==> config.mk <==
export PLATFORM = asap7
export DESIGN_NAME = param_arb_mux
export DESIGN_NICKNAME = d
export VERILOG_FILES = /design/src/rtl/param_arb_mux.sv
export SDC_FILE = /design/constraint.sdc
export NUM_CORES = 1
export LEC_CHECK = 0
export ABC_AREA = 1
export BUFFER_PORTS_ARGS = -buffer_cell BUFx2_ASAP7_75t_R
export CAP_MARGIN = 20
export CORE_MARGIN = 0.5
export CORE_UTILIZATION = 58
export CORNER = BC
export CTS_BUF_LIST = BUFx8_ASAP7_75t_R
export CTS_CLUSTER_SIZE = 24
export DETAILED_ROUTE_END_ITERATION = 6
export GPL_TIMING_DRIVEN = 0
export PLACE_DENSITY = 0.95
export SLEW_MARGIN = 10
export SYNTH_ARGS = -nofsm -noshare
export SYNTH_HDL_FRONTEND = slang
export SYNTH_SLANG_ARGS = --single-unit
==> constraint.sdc <==
# times in ps, capacitances in fF
create_clock -name clk -period 530 [get_ports clk]
set_input_delay 106 -clock clk [delete_from_list [all_inputs] [get_ports clk]]
set_output_delay 106 -clock clk [all_outputs]
set_load 0.5 [all_outputs]
==> src/rtl/param_arb_mux.sv <==
// ============================================================================
// Module   : param_arb_mux
// Brief    : N-channel arbitrating mux (fixed-select or round-robin) feeding a
//            single-entry registered output stage with valid/ready handshake.
// Revision : 1.0
// ============================================================================
`default_nettype none

module param_arb_mux #(
  parameter int K = 2,
  parameter int W = 8
) (
  input  logic                 clk,
  input  logic                 rst,
  input  logic                 mode,
  input  logic [K-1:0]         sel,
  input  logic [(2**K)-1:0]    inValid,
  input  logic [W*(2**K)-1:0]  inData,
  output logic [(2**K)-1:0]    inReady,
  output logic                 outValid,
  output logic [W-1:0]         outData,
  output logic [K-1:0]         outChan,
  input  logic                 outReady
);

  localparam int N = 2**K;

  logic [K-1:0] r_ptr;
  logic         r_valid;
  logic [W-1:0] r_data;
  logic [K-1:0] r_chan;

  logic         w_ld;
  logic         w_gvalid;
  logic [K-1:0] w_gidx;
  logic [K-1:0] w_cand;
  logic [N-1:0] w_grant;
  logic         w_xfer;
  logic [W-1:0] w_chan [N];

  for (genvar gi = 0; gi < N; gi++) begin : g_unpack
    assign w_chan[gi] = inData[W*gi +: W];
  end

  // rst gates ld so inReady is forced low for as long as reset is held
  assign w_ld = (!r_valid | outReady) & !rst;

  // Round-robin scans offsets downwards so the smallest offset from ptr wins.
  always_comb begin
    w_gvalid = 1'b0;
    w_gidx   = '0;
    w_cand   = '0;
    if (!mode) begin
      if (inValid[sel]) begin
        w_gvalid = 1'b1;
        w_gidx   = sel;
      end
    end else begin
      for (int j = N-1; j >= 0; j--) begin
        w_cand = r_ptr + K'(j);
        if (inValid[w_cand]) begin
          w_gvalid = 1'b1;
          w_gidx   = w_cand;
        end
      end
    end
  end

  assign w_grant = w_gvalid ? (N'(1) << w_gidx) : '0;
  assign inReady = w_ld ? w_grant : '0;
  assign w_xfer  = w_gvalid & w_ld;

  // Only the granted channel's data is sampled, so X elsewhere never reaches outData.
  always_ff @(posedge clk or posedge rst) begin
    if (rst) begin
      r_valid <= 1'b0;
      r_data  <= '0;
      r_chan  <= '0;
      r_ptr   <= '0;
    end else if (w_xfer) begin
      r_valid <= 1'b1;
      r_data  <= w_chan[w_gidx];
      r_chan  <= w_gidx;
      if (mode) begin
        r_ptr <= w_gidx + K'(1);
      end
    end else if (outReady) begin
      r_valid <= 1'b0;
    end
  end

  assign outValid = r_valid;
  assign outData  = r_data;
  assign outChan  = r_chan;

endmodule

`default_nettype wire

Word level (Yosys, flattened, before mapping). Index checks and enable logic that the tools add are counted.

Register bits: 13. Bits of input ports: 42. Output and inout bits: 15. Logic and storage cells: 52.

Add/subtract/negate cells: 4. Magnitude comparators: 6. Shifts and indexed selects: 1. Mux-type cells: 29. Bitwise gates (word level): 4. Reductions and logical operators: 4.

Operators by type and width (count): $bmux W8 S2 (1); $mux W8 (2); $lt A2 B3 Y1 const B (5); $mux W1 (13); $mux W2 (6); $bmux W1 S2 (5); $mux W4 (2); $add A2 B1 Y2 const B (2); $add A2 B2 Y2 const B (2); $shl A1 B2 Y4 const A (1); $ge A3 B3 Y1 const B (1); $not A2 Y3 (1); $and A1 B1 Y1 (2); $logic_not A1 Y1 (2); $reduce_and A2 Y1 (1); $reduce_bool A2 Y1 (1); $or A1 B1 Y1 (1).

Logic depth before layout (Yosys ltp). Gate-level depths: netlist of run 1.

Depth in word-level cells: 12. Mapped depth: 15. Gate-level depth less buffers: 14.

Worst setup path after synthesis of run 1. Ideal clock, no wire load.

Path kind: in2out. Start: input port mode. End: output port inReady[3]. Arrival: 264.0 ps. Required time: 424.0 ps. Slack: 160.0 ps. Stages on the path: 9. Path buffers: 1. Cells stage by stage: INVx1 > OA211x2 > OAI21x1 > AO21x1 > INVx1 > AOI21x1 > BUFx6f > NOR2x1 > AND2x2.

Longest elaborated chain between the ends: 4. Elaborated cells between the ends (all ways): 5. Classes of those cells: shift (1); mux (4).

Ends and longest elaborated chain: start, declared (RTL line 15) `input logic mode,`; $mux W2 (RTL line 53) `if (!mode) begin`; $shl A1 B2 Y4 (RTL line 69) `assign w_grant = w_gvalid ? (N'(1) << w_gidx) : '0;`; $mux W4 (*) (RTL line 69); $mux W4 (*) (RTL line 70) `assign inReady = w_ld ? w_grant : '0;`; end, declared (RTL line 19) `output logic [(2**K)-1:0] inReady,`.

Mark *: on every way between the ends. The rest lies on a longest branch, timed or not.

Final worst setup path of run 1. Ends and elaborated chain as after synthesis.

==> results of run 1 <==
[placed cells by master, fill, tap and decap left out, types with 2 or more instances in the layout]
cell / synthesis / layout
BUFx6f: 3 / 3
DFFASRHQNx1: 13 / 13
NAND2x1: 51 / 51
INVx2: 3 / 3
INVx1: 34 / 35
NOR3x1: 2 / 2
AOI21x1: 25 / 25
BUFx2: 1 / 57
TIEHIx1: 1 / 13
NOR2x2: 2 / 2
AND2x2: 10 / 10
AO21x2: 2 / 2
NAND2x2: 3 / 3
OA21x2: 2 / 2
INVx3: 2 / 2
NAND3x1: 4 / 4
OAI21x1: 11 / 11
AO21x1: 6 / 6
BUFx8: 0 / 3
NOR2x1: 21 / 21
[layout make-up]
cell class / instances / area (um^2)
plain buffers: 6 / 0.714
flip-flops and latches: 13 / 4.93
repair buffers: 56 / 4.08
inverters: 39 / 1.81
clock buffers: 3 / 0.525
fillers: 201 / 7.70
multi-input cells: 144 / 14.6
tie cells: 13 / 0.569
clock inverters: 1 / 0.0437
well taps: 44 / 1.28
[per-layer routing]
metal / vias up / wire [um] / global-route usage [%]
M1: 748 / - / -
M6: 0 / 0 / 0
M7: - / 0 / 0
M3: 117 / 214 / 24.6
M4: 28 / 37 / 2.34
M5: 0 / 15 / 2.40
M2: 895 / 142 / 22.7
[state kept, by name, indices dropped and copies added, names as in the netlist]
| name | count |
|---|---|
| outValid | 1 |
| r_ptr | 2 |
| outData | 8 |
| outChan | 2 |
[cells by family after synthesis]
family	synth area share [%]
simple gates	41.6
other cells	0.198
flops	22.3
xor+xnor	0.726
compound gates	23.8
buf+inv	11.4
[through the flow]
step	utilization, %	instances	power [uW]	hold WS (ps)
2_1_floorplan	-	215	324	46.7
3_3_place_gp	77.2	315	367	47.7
3_5_place_dp	77.2	315	373	47.6
4_1_cts	78.8	319	412	48.3
5_1_grt	78.8	319	426	50.7
6_report	78.8	319	411	48.3
[worst paths after layout]
check	end	slack [ps]	cells past startpoint
max	inReady[3]	117	11
min	outChan[1]	48	2
max reg2reg	outData[4]	254	12
min reg2reg	outChan[1]	48	2
max in group asynchronous	r_ptr[0]	422	2
min in group asynchronous	outChan[1]	93	2
[worst max-delay path: stages]
cell,delay [ps]
BUFx2,10
INVx1,17
OA211x2,37
OAI21x1,8
AO21x1,20
INVx1,10
AOI21x1,27
BUFx6f,24
NOR2x1,12
AND2x2,18
BUFx2,13
[power by group through the flow]
| stage | clock [uW] | combinational, uW | sequential, uW |
|---|---|---|---|
| finish | 38.4 | 298 | 74.3 |
| floorplan | 0 | 251 | 73.5 |
| detailed placement | 0 | 298 | 75.2 |
| CTS | 38.6 | 299 | 74.6 |
| global route | 39.5 | 311 | 75.6 |
| global placement | 0 | 293 | 74.6 |
==> flow_metrics.env, run 1 <==
export IMPL_outcome="completed"
export IMPL_initial_core_util_pct=60.9
export IMPL_power_share_clock_pct=9.4
export IMPL_detailed_place_hpwl_um=352
export IMPL_path_max_fanout=10
export IMPL_p_comb_share_pct=72.5
export IMPL_final_max_slew_viol_count=0
export IMPL_grt_overflow=0
export IMPL_worstMarginPinSlew_ps=88.0
export IMPL_design_area_um2=28.5
export IMPL_clkTransAtPathRegs_ps=9
export IMPL_wl_per_cell_um=1.29
export IMPL_dr_pass1_iters=3
export IMPL_die_height_um=7.17
export IMPL_dieArea_um2=51.4
export IMPL_period_minus_slack_ps=413
export IMPL_fin_nets=318
export IMPL_antenna_cells=0
export IMPL_synth_top_cell_area_share_pct=22.3
export IMPL_p_sw_uw=205
export IMPL_reg2reg_from="r_ptr[0]"
export IMPL_cp_end_kind="primary output"
export IMPL_tns_ps=0
export IMPL_cts_tree="built"
export IMPL_synth_top_area_cell="DFFASRHQNx1"
export IMPL_syn_inst=203
export IMPL_core_um2=36.2
export IMPL_ctsRootBufferMaster="BUFx8"
export IMPL_p_leak_uw=0.0158
export IMPL_start_kind="primary input"
export IMPL_ys_warn_count=1
export IMPL_ir_drop_mv=4.12
export IMPL_async_flop_share_pct=100
export IMPL_worstPathArrival_ps=307
export IMPL_cts_buffer_depth=2
export IMPL_drv_cap=0
export IMPL_synth_ff_type="DFFASRHQNx1"
export IMPL_p_sw_share_pct=50.0
export IMPL_synthTopCellsByCount="NAND2x1 (51), INVx1 (34), AOI21x1 (25)"
export IMPL_routed_via_count=1788
export IMPL_path_class="primary input to primary output"
export IMPL_ctsHtreeMaxLevel=1
export IMPL_yosysSeqAreaShare_pct=22.3
export IMPL_max_freq_ghz=2.42
export IMPL_power_frac_seq_pct=18.1
export IMPL_top_level_ports=57
export IMPL_drive_gt1_share_pct=33.8
export IMPL_p_per_area_nw_per_um2=14400
export IMPL_syn_to_final_growth_pct=29.2
export IMPL_cts_buffers=3
export IMPL_cp_startpoint="mode"
export IMPL_drtIter0Drc=31
export IMPL_dpl_cell_area_um2=28.0
export IMPL_fin_ws_ps=117
export IMPL_row_count=22
export IMPL_avgViaCountPerCell=5.61
export IMPL_ys_types=26
export IMPL_ctsResizeCount=0
export IMPL_grt_pass1_wl_um=705
export IMPL_grtUsageTotal_pct=10.8
export IMPL_synth_area_leaders="DFFASRHQNx1 (22%), NAND2x1 (20%), AOI21x1 (13%)"
export IMPL_port_buffers=56
export IMPL_clock_latency_ps=32
export IMPL_yosys_cell_count_top_type="NAND2x1"
export IMPL_gp_congestion=0.476
export IMPL_pre_cts_slack_ps=119
export IMPL_final_hold_viol_count=0
export IMPL_cts_sinks=13
export IMPL_grt_max_degree=15
export IMPL_grt_pass1_vias=1759
export IMPL_postCtsSetupRepairBufs=0
export IMPL_fin_worst_skew_ps=1.05
export IMPL_slew_headroom_pct=72.5
export IMPL_finalWirelength_um=410
export IMPL_fp_dieW_um=7.17
export IMPL_rsz0062_at_grt="no"
export IMPL_ant_nets=0
export IMPL_hold_start="outChan[1]"
export IMPL_finalCritPeriodShare_pct=77.9
export IMPL_drc=0
export IMPL_synth_seq_cells=13
export IMPL_syn_avg_cell_area_um2=0.109
export IMPL_setup_viol=0
export IMPL_syn_area_um2=22.1
export IMPL_internal_power_uw=205
export IMPL_crit_required_ps=424
export IMPL_min_path_type="register to register"
export IMPL_ctsHoldBuffers=0
Note: power is estimated with default switching activity, not from simulation.
==> inputs of run 2 (changes only) <==
- ABC_AREA: 1 -> 0
- CORE_UTILIZATION: 58 -> 51
- PLACE_DENSITY: 0.95 -> 0.89
- clock period: 530 -> 430 ps (I/O delays scaled with it)
==> flow_metrics.env, run 2 <==
export IMPL_wl_per_cell_um=1.55
export IMPL_drive_gt1_share_pct=48.0
export IMPL_ys_types=27
export IMPL_cts_tree="built"
export IMPL_synth_top_cell_area_share_pct=28.5
export IMPL_grt_max_degree=14
export IMPL_final_hold_viol_count=0
export IMPL_ctsResizeCount=0
export IMPL_outcome="completed"
export IMPL_yosys_cell_count_top_type="INVx1"
export IMPL_drv_cap=0
export IMPL_grt_m3_usage_pct=23.0
export IMPL_synth_area_leaders="DFFASRHQNx1 (28%), AO31x2 (12%), AO221x1 (7.6%)"
export IMPL_cts_buffer_depth=2
export IMPL_rsz0062_at_grt="no"
export IMPL_gr_usage_m2_pct=23.1
export IMPL_tns_ps=0
export IMPL_row_count=21
export IMPL_fin_nets=245
export IMPL_m4_length_um=41
export IMPL_ir_drop_mv=6.61
export IMPL_die_height_um=6.83
export IMPL_largest_reg_flops=8
export IMPL_avgViaCountPerCell=6.30
export IMPL_yosysSeqAreaShare_pct=28.5
export IMPL_synth_top_area_cell="DFFASRHQNx1"
export IMPL_max_freq_ghz=2.83
export IMPL_dr_pass1_iters=4
export IMPL_path_max_fanout=10
export IMPL_grt_overflow=0
export IMPL_ys_warn_count=1
export IMPL_detailed_place_hpwl_um=323
export IMPL_ant_nets=0
export IMPL_worstPathArrival_ps=267
export IMPL_grt_pass1_vias=1489
export IMPL_dieArea_um2=46.6
export IMPL_final_common_cell="BUFx2"
export IMPL_layout_common_cells="BUFx2 (60), INVx1 (19), AO21x1 (14)"
export IMPL_syn_area_um2=17.3
export IMPL_clkTransAtPathRegs_ps=9
export IMPL_setup_viol=0
export IMPL_port_buffers=55
export IMPL_syn_inst=131
export IMPL_start_kind="primary input"
export IMPL_p_leak_uw=0.0114
export IMPL_postCtsSetupRepairBufs=0
export IMPL_antenna_cells=0
export IMPL_path_class="primary input to primary output"
export IMPL_synth_ff_type="DFFASRHQNx1"
export IMPL_initial_core_util_pct=52.8
export IMPL_core_um2=32.8
export IMPL_syn_to_final_growth_pct=36.6
export IMPL_gp_congestion=0.508
export IMPL_cts_sinks=13
export IMPL_dpl_cell_count=240
export IMPL_async_flop_share_pct=100
export IMPL_period_minus_slack_ps=353
export IMPL_fp_dieW_um=6.83
export IMPL_routed_via_count=1538
export IMPL_m3_length_um=191
export IMPL_ctsHtreeMaxLevel=1
export IMPL_finalWirelength_um=379
export IMPL_min_path_type="register to register"
export IMPL_ctsHoldBuffers=0
export IMPL_cts_buffers=3
export IMPL_final_max_slew_viol_count=0
export IMPL_fin_worst_skew_ps=0.851
export IMPL_syn_avg_cell_area_um2=0.132
export IMPL_grtUsagem4_pct=2.87
export IMPL_worstMarginPinSlew_ps=93.3
export IMPL_finalCritPeriodShare_pct=82.1
export IMPL_drc=0
export IMPL_p_per_area_nw_per_um2=9700
export IMPL_clock_latency_ps=33
export IMPL_final_cells=244
export IMPL_top_usage_layer="M2"
export IMPL_drtIter0Drc=78
export IMPL_crit_required_ps=344
export IMPL_slew_headroom_pct=70.8
export IMPL_synth_seq_cells=13
export IMPL_ctsRootBufferMaster="BUFx8"
export IMPL_grt_pass1_wl_um=614
export IMPL_grtUsageTotal_pct=10.9
export IMPL_synthTopCellsByCount="INVx1 (18), AO21x1 (14), DFFASRHQNx1 (13)"
export IMPL_top_level_ports=57
export IMPL_wl_m2_um=120
export IMPL_cp_end_kind="primary output"
-- run 2: cell types whose count changed in the layout (fill, tap and decap cells not counted), moves of 3 or more --
cell	change
INVx1	-16
AO31x2	+9
AO32x1	+8
NAND2x2	-3
OAI21x1	-10
AO221x1	+9
AO21x1	+8
BUFx2	+3
NOR2x1	-9
NAND3x1	-4
AOI21x1	-23
NAND2x1	-45
INVx2	-3
-- run 2: per-stage QoR --
| stage | power [uW] | hold WS, ps | worst slack, ps | cell area (um^2) | util [%] |
|---|---|---|---|---|---|
| detailed placement | 182 | 39.7 | 78.1 | 23.1 | 70.4 |
| floorplan | 151 | 37.0 | 113 | 17.8 | - |
| global route | 237 | 41.6 | 69.8 | 23.6 | 72.1 |
| CTS | 230 | 39.9 | 77.5 | 23.6 | 72.1 |
| finish | 229 | 40.3 | 76.9 | 23.6 | 72.1 |
| global placement | 179 | 38.4 | 81.5 | 23.1 | 70.4 |
-- run 2: critical path: stages --
cell,delay [ps]
BUFx2,14
AND2x2,15
AO21x1,15
AOI221x1,23
AOI211x1,49
BUFx6f,28
AND3x2,22
BUFx2,13
-- run 2: layout make-up --
class                   instances  area, um^2
multi-input cells              90        10.7
fillers                       168        9.13
flip-flops and latches         13        4.93
repair buffers                 55        4.01
well taps                      42        1.22
inverters                      19       0.875
plain buffers                   8       0.802
tie cells                      13       0.569
clock buffers                   3       0.525
clock inverters                 1      0.0437
-- run 2: per-layer routing --
layer | vias up | share of wire, %
M1 | 599 | -
M2 | 770 | 32
M3 | 129 | 50
M4 | 40 | 11
M5 | 0 | 6.3
M6 | 0 | 0
M7 | - | 0
-- run 2: worst paths after layout --
check                      startpoint         end  depth (start not counted)  slack (ps)
min                          outValid    outValid                          1          40
min in group asynchronous         rst    r_ptr[1]                          2          75
min reg2reg                  outValid    outValid                          1          40
max reg2reg                  r_ptr[0]  outData[2]                          7         214
max in group asynchronous         rst  outData[2]                          2         341
max                        inValid[3]  inReady[3]                          8          77
-- run 2: kinds of logic (layout without fill, tap and decap cells) --
logic type	count (synthesis)	in the layout	share of synthesized area [%]
AO/OA/AOI/OAI	50	50	40.4
other	1	13	0.253
flip-flops	13	13	28.5
XOR/XNOR	1	1	0.927
AND/OR/NAND/NOR	39	39	20.3
buffers and inverters	27	86	9.69
-- run 2: report_power, final --
part | switching, uW | total (uW) | leakage, uW | internal (uW)
clock network | 16.0 | 48.1 | 0.000473 | 32.0
registers | 10.9 | 70.5 | 0.00153 | 59.6
logic | 50.5 | 111 | 0.00939 | 60.2
total | 77.5 | 229 | 0.0114 | 152
==> inputs of run 3 (changes only) <==
- ABC_AREA: 0 -> 1
- CORE_UTILIZATION: 51 -> 48
- PLACE_DENSITY: 0.89 -> 0.85
- clock period: 430 -> 290 ps (I/O delays scaled with it)
==> flow_metrics.env, run 3 (same netlist as run 1, synthesis figures left out) <==
export IMPL_detailed_place_hpwl_um=342
export IMPL_max_freq_ghz=3.14
export IMPL_setup_viol=4
export IMPL_grt_overflow=0
export IMPL_tns_ps=-94.3
export IMPL_ant_nets=0
export IMPL_syn_to_final_growth_pct=42.4
export IMPL_r2r_setup_slack_ps=23
export IMPL_m3_length_um=244
export IMPL_ir_drop_mv=5.93
export IMPL_crit_required_ps=232
export IMPL_dieArea_um2=60.6
export IMPL_fin_nets=342
export IMPL_violations="setup timing"
export IMPL_row_count=24
export IMPL_top_level_ports=57
export IMPL_grt_pass1_wl_um=768
export IMPL_period_minus_slack_ps=318
export IMPL_wl_per_cell_um=1.37
export IMPL_antenna_cells=0
export IMPL_worstPathArrival_ps=260
export IMPL_cp_end_kind="primary output"
export IMPL_finish_utilization_pct=72.5
export IMPL_rsz0062_at_grt="yes"
export IMPL_design_area_um2=31.5
export IMPL_port_buffers=56
export IMPL_routed_via_count=1925
export IMPL_grtUsageTotal_pct=10.1
export IMPL_drv_cap=0
export IMPL_drive_gt1_share_pct=42.8
export IMPL_clock_latency_ps=32
export IMPL_drc=0
export IMPL_regArea_um2=4.93
export IMPL_wl_m2_um=156
export IMPL_r2r_cells=15
export IMPL_grt_pass1_vias=1878
export IMPL_start_kind="register"
export IMPL_initial_core_util_pct=50.9
export IMPL_ctsRootBufferMaster="BUFx8"
export IMPL_cts_buffers=3
export IMPL_worstMarginPinSlew_ps=87.7
export IMPL_final_hold_viol_count=0
export IMPL_final_max_slew_viol_count=0
export IMPL_min_path_type="primary input to register"
export IMPL_gp_congestion=0.512
export IMPL_core_um2=43.4
export IMPL_outcome="complete, but fails checks"
export IMPL_path_max_fanout=4
export IMPL_fin_worst_skew_ps=1.04
export IMPL_worstSetupEndpoint="inReady[3]"
export IMPL_cts_buffer_depth=2
export IMPL_finalCritPeriodShare_pct=110
export IMPL_finalWirelength_um=476
export IMPL_hold_slack_ps=41.6
export IMPL_p_per_area_nw_per_um2=28100
export IMPL_clkTransAtPathRegs_ps=9
export IMPL_cts_tree="built"
export IMPL_m4_length_um=47
export IMPL_fin_ws_ps=-28.5
export IMPL_avgViaCountPerCell=5.55
export IMPL_path_class="register to primary output"
export IMPL_cp_startpoint="r_ptr[0]"
export IMPL_layout_common_cells="BUFx2 (54), NAND2x1 (44), INVx1 (33)"
export IMPL_grt_max_degree=15
export IMPL_multi_input_area_um2=15.1
export IMPL_reg2reg_from="r_ptr[0]"
export IMPL_ctsHtreeMaxLevel=1
export IMPL_cts_sinks=13
export IMPL_slew_headroom_pct=72.6
export IMPL_final_common_cell="BUFx2"
export IMPL_dr_pass1_iters=4
export IMPL_dpl_cell_area_um2=28.1
export IMPL_p_leak_uw=0.0185
export IMPL_fp_dieW_um=7.78
export IMPL_die_height_um=7.78
export IMPL_drtIter0Drc=14
export IMPL_rr_endpoint="outData[5]"
export IMPL_fillers=225
export IMPL_largest_reg_flops=8
## run 3: changes by cell type in the layout (fill, tap and decap cells not counted), moves of 10 or more
cell     change
AOI21x1     +23
BUFx3       +28
INVx1       +14
NAND2x1     +38
NAND2x2     +10
OAI21x1     +10
## run 3: area by class of cell
type                       instances  area share, %
multi-input combinational        144           48.1
timing repair buffer              82           20.3
sequential                        13           15.7
inverter                          39           6.07
tap                               48           4.45
buffer                             4           1.85
tie                               13           1.81
clock buffer                       3           1.67
clock inverter                     1          0.139
## run 3: how the worst min path moves through the flow
stage / from / endpoint / depth (start not counted) / slack [ps]
6_report: inData[5] / outData[5] / 3 / 42
2_1_floorplan: outChan[0] / outChan[0] / 2 / 47
4_1_cts: inData[6] / outData[6] / 3 / 41
3_5_place_dp: outChan[1] / outChan[1] / 2 / 48
5_1_grt: inData[5] / outData[5] / 3 / 41
3_3_place_gp: outChan[1] / outChan[1] / 2 / 48
## run 3: metrics by stage
step / power [uW] / setup WS, ps / instances
after floorplan: 593 / 0.579 / 215
after global placement: 673 / -25.4 / 319
after detailed placement: 679 / -30.0 / 319
after CTS: 855 / -22.9 / 341
after global routing: 914 / -34.1 / 347
final: 883 / -28.5 / 347
## run 3: layer usage
| metal | vias to the layer above | track usage, % | part of all wire, % |
|---|---|---|---|
| M1 | 796 | - | - |
| M2 | 964 | 22.3 | 33 |
| M3 | 131 | 21.9 | 51 |
| M4 | 34 | 1.98 | 9.9 |
| M5 | 0 | 2.45 | 5.9 |
| M6 | 0 | 0 | 0 |
| M7 | - | 0 | 0 |
## run 3: power by group
group / total [uW] / leakage [uW] / internal, uW / switching [uW]
clock network: 70.7 / 0.000473 / 47.5 / 23.2
logic: 682 / 0.0166 / 300 / 382
registers: 130 / 0.00151 / 113 / 17.2
## run 3: what timing repair did
item                       CTS  global route
setup buffers               19             7
setup endpoints to repair    4             4
hold buffers                 0             0
gates resized for setup     19             3
pin swaps                   11             9
## run 3: worst max-delay path, stage by stage (launching register included)
cell         delay, ps
DFFASRHQNx1         43
BUFx3               20
XOR2x2              31
INVx3               10
NAND2x2             12
BUFx3               16
NAND3x1              7
NOR2x1              11
OAI21x1              8
AOI21x1             14
BUFx6f              17
NOR2x2               8
AND2x2              16
BUFx3               12
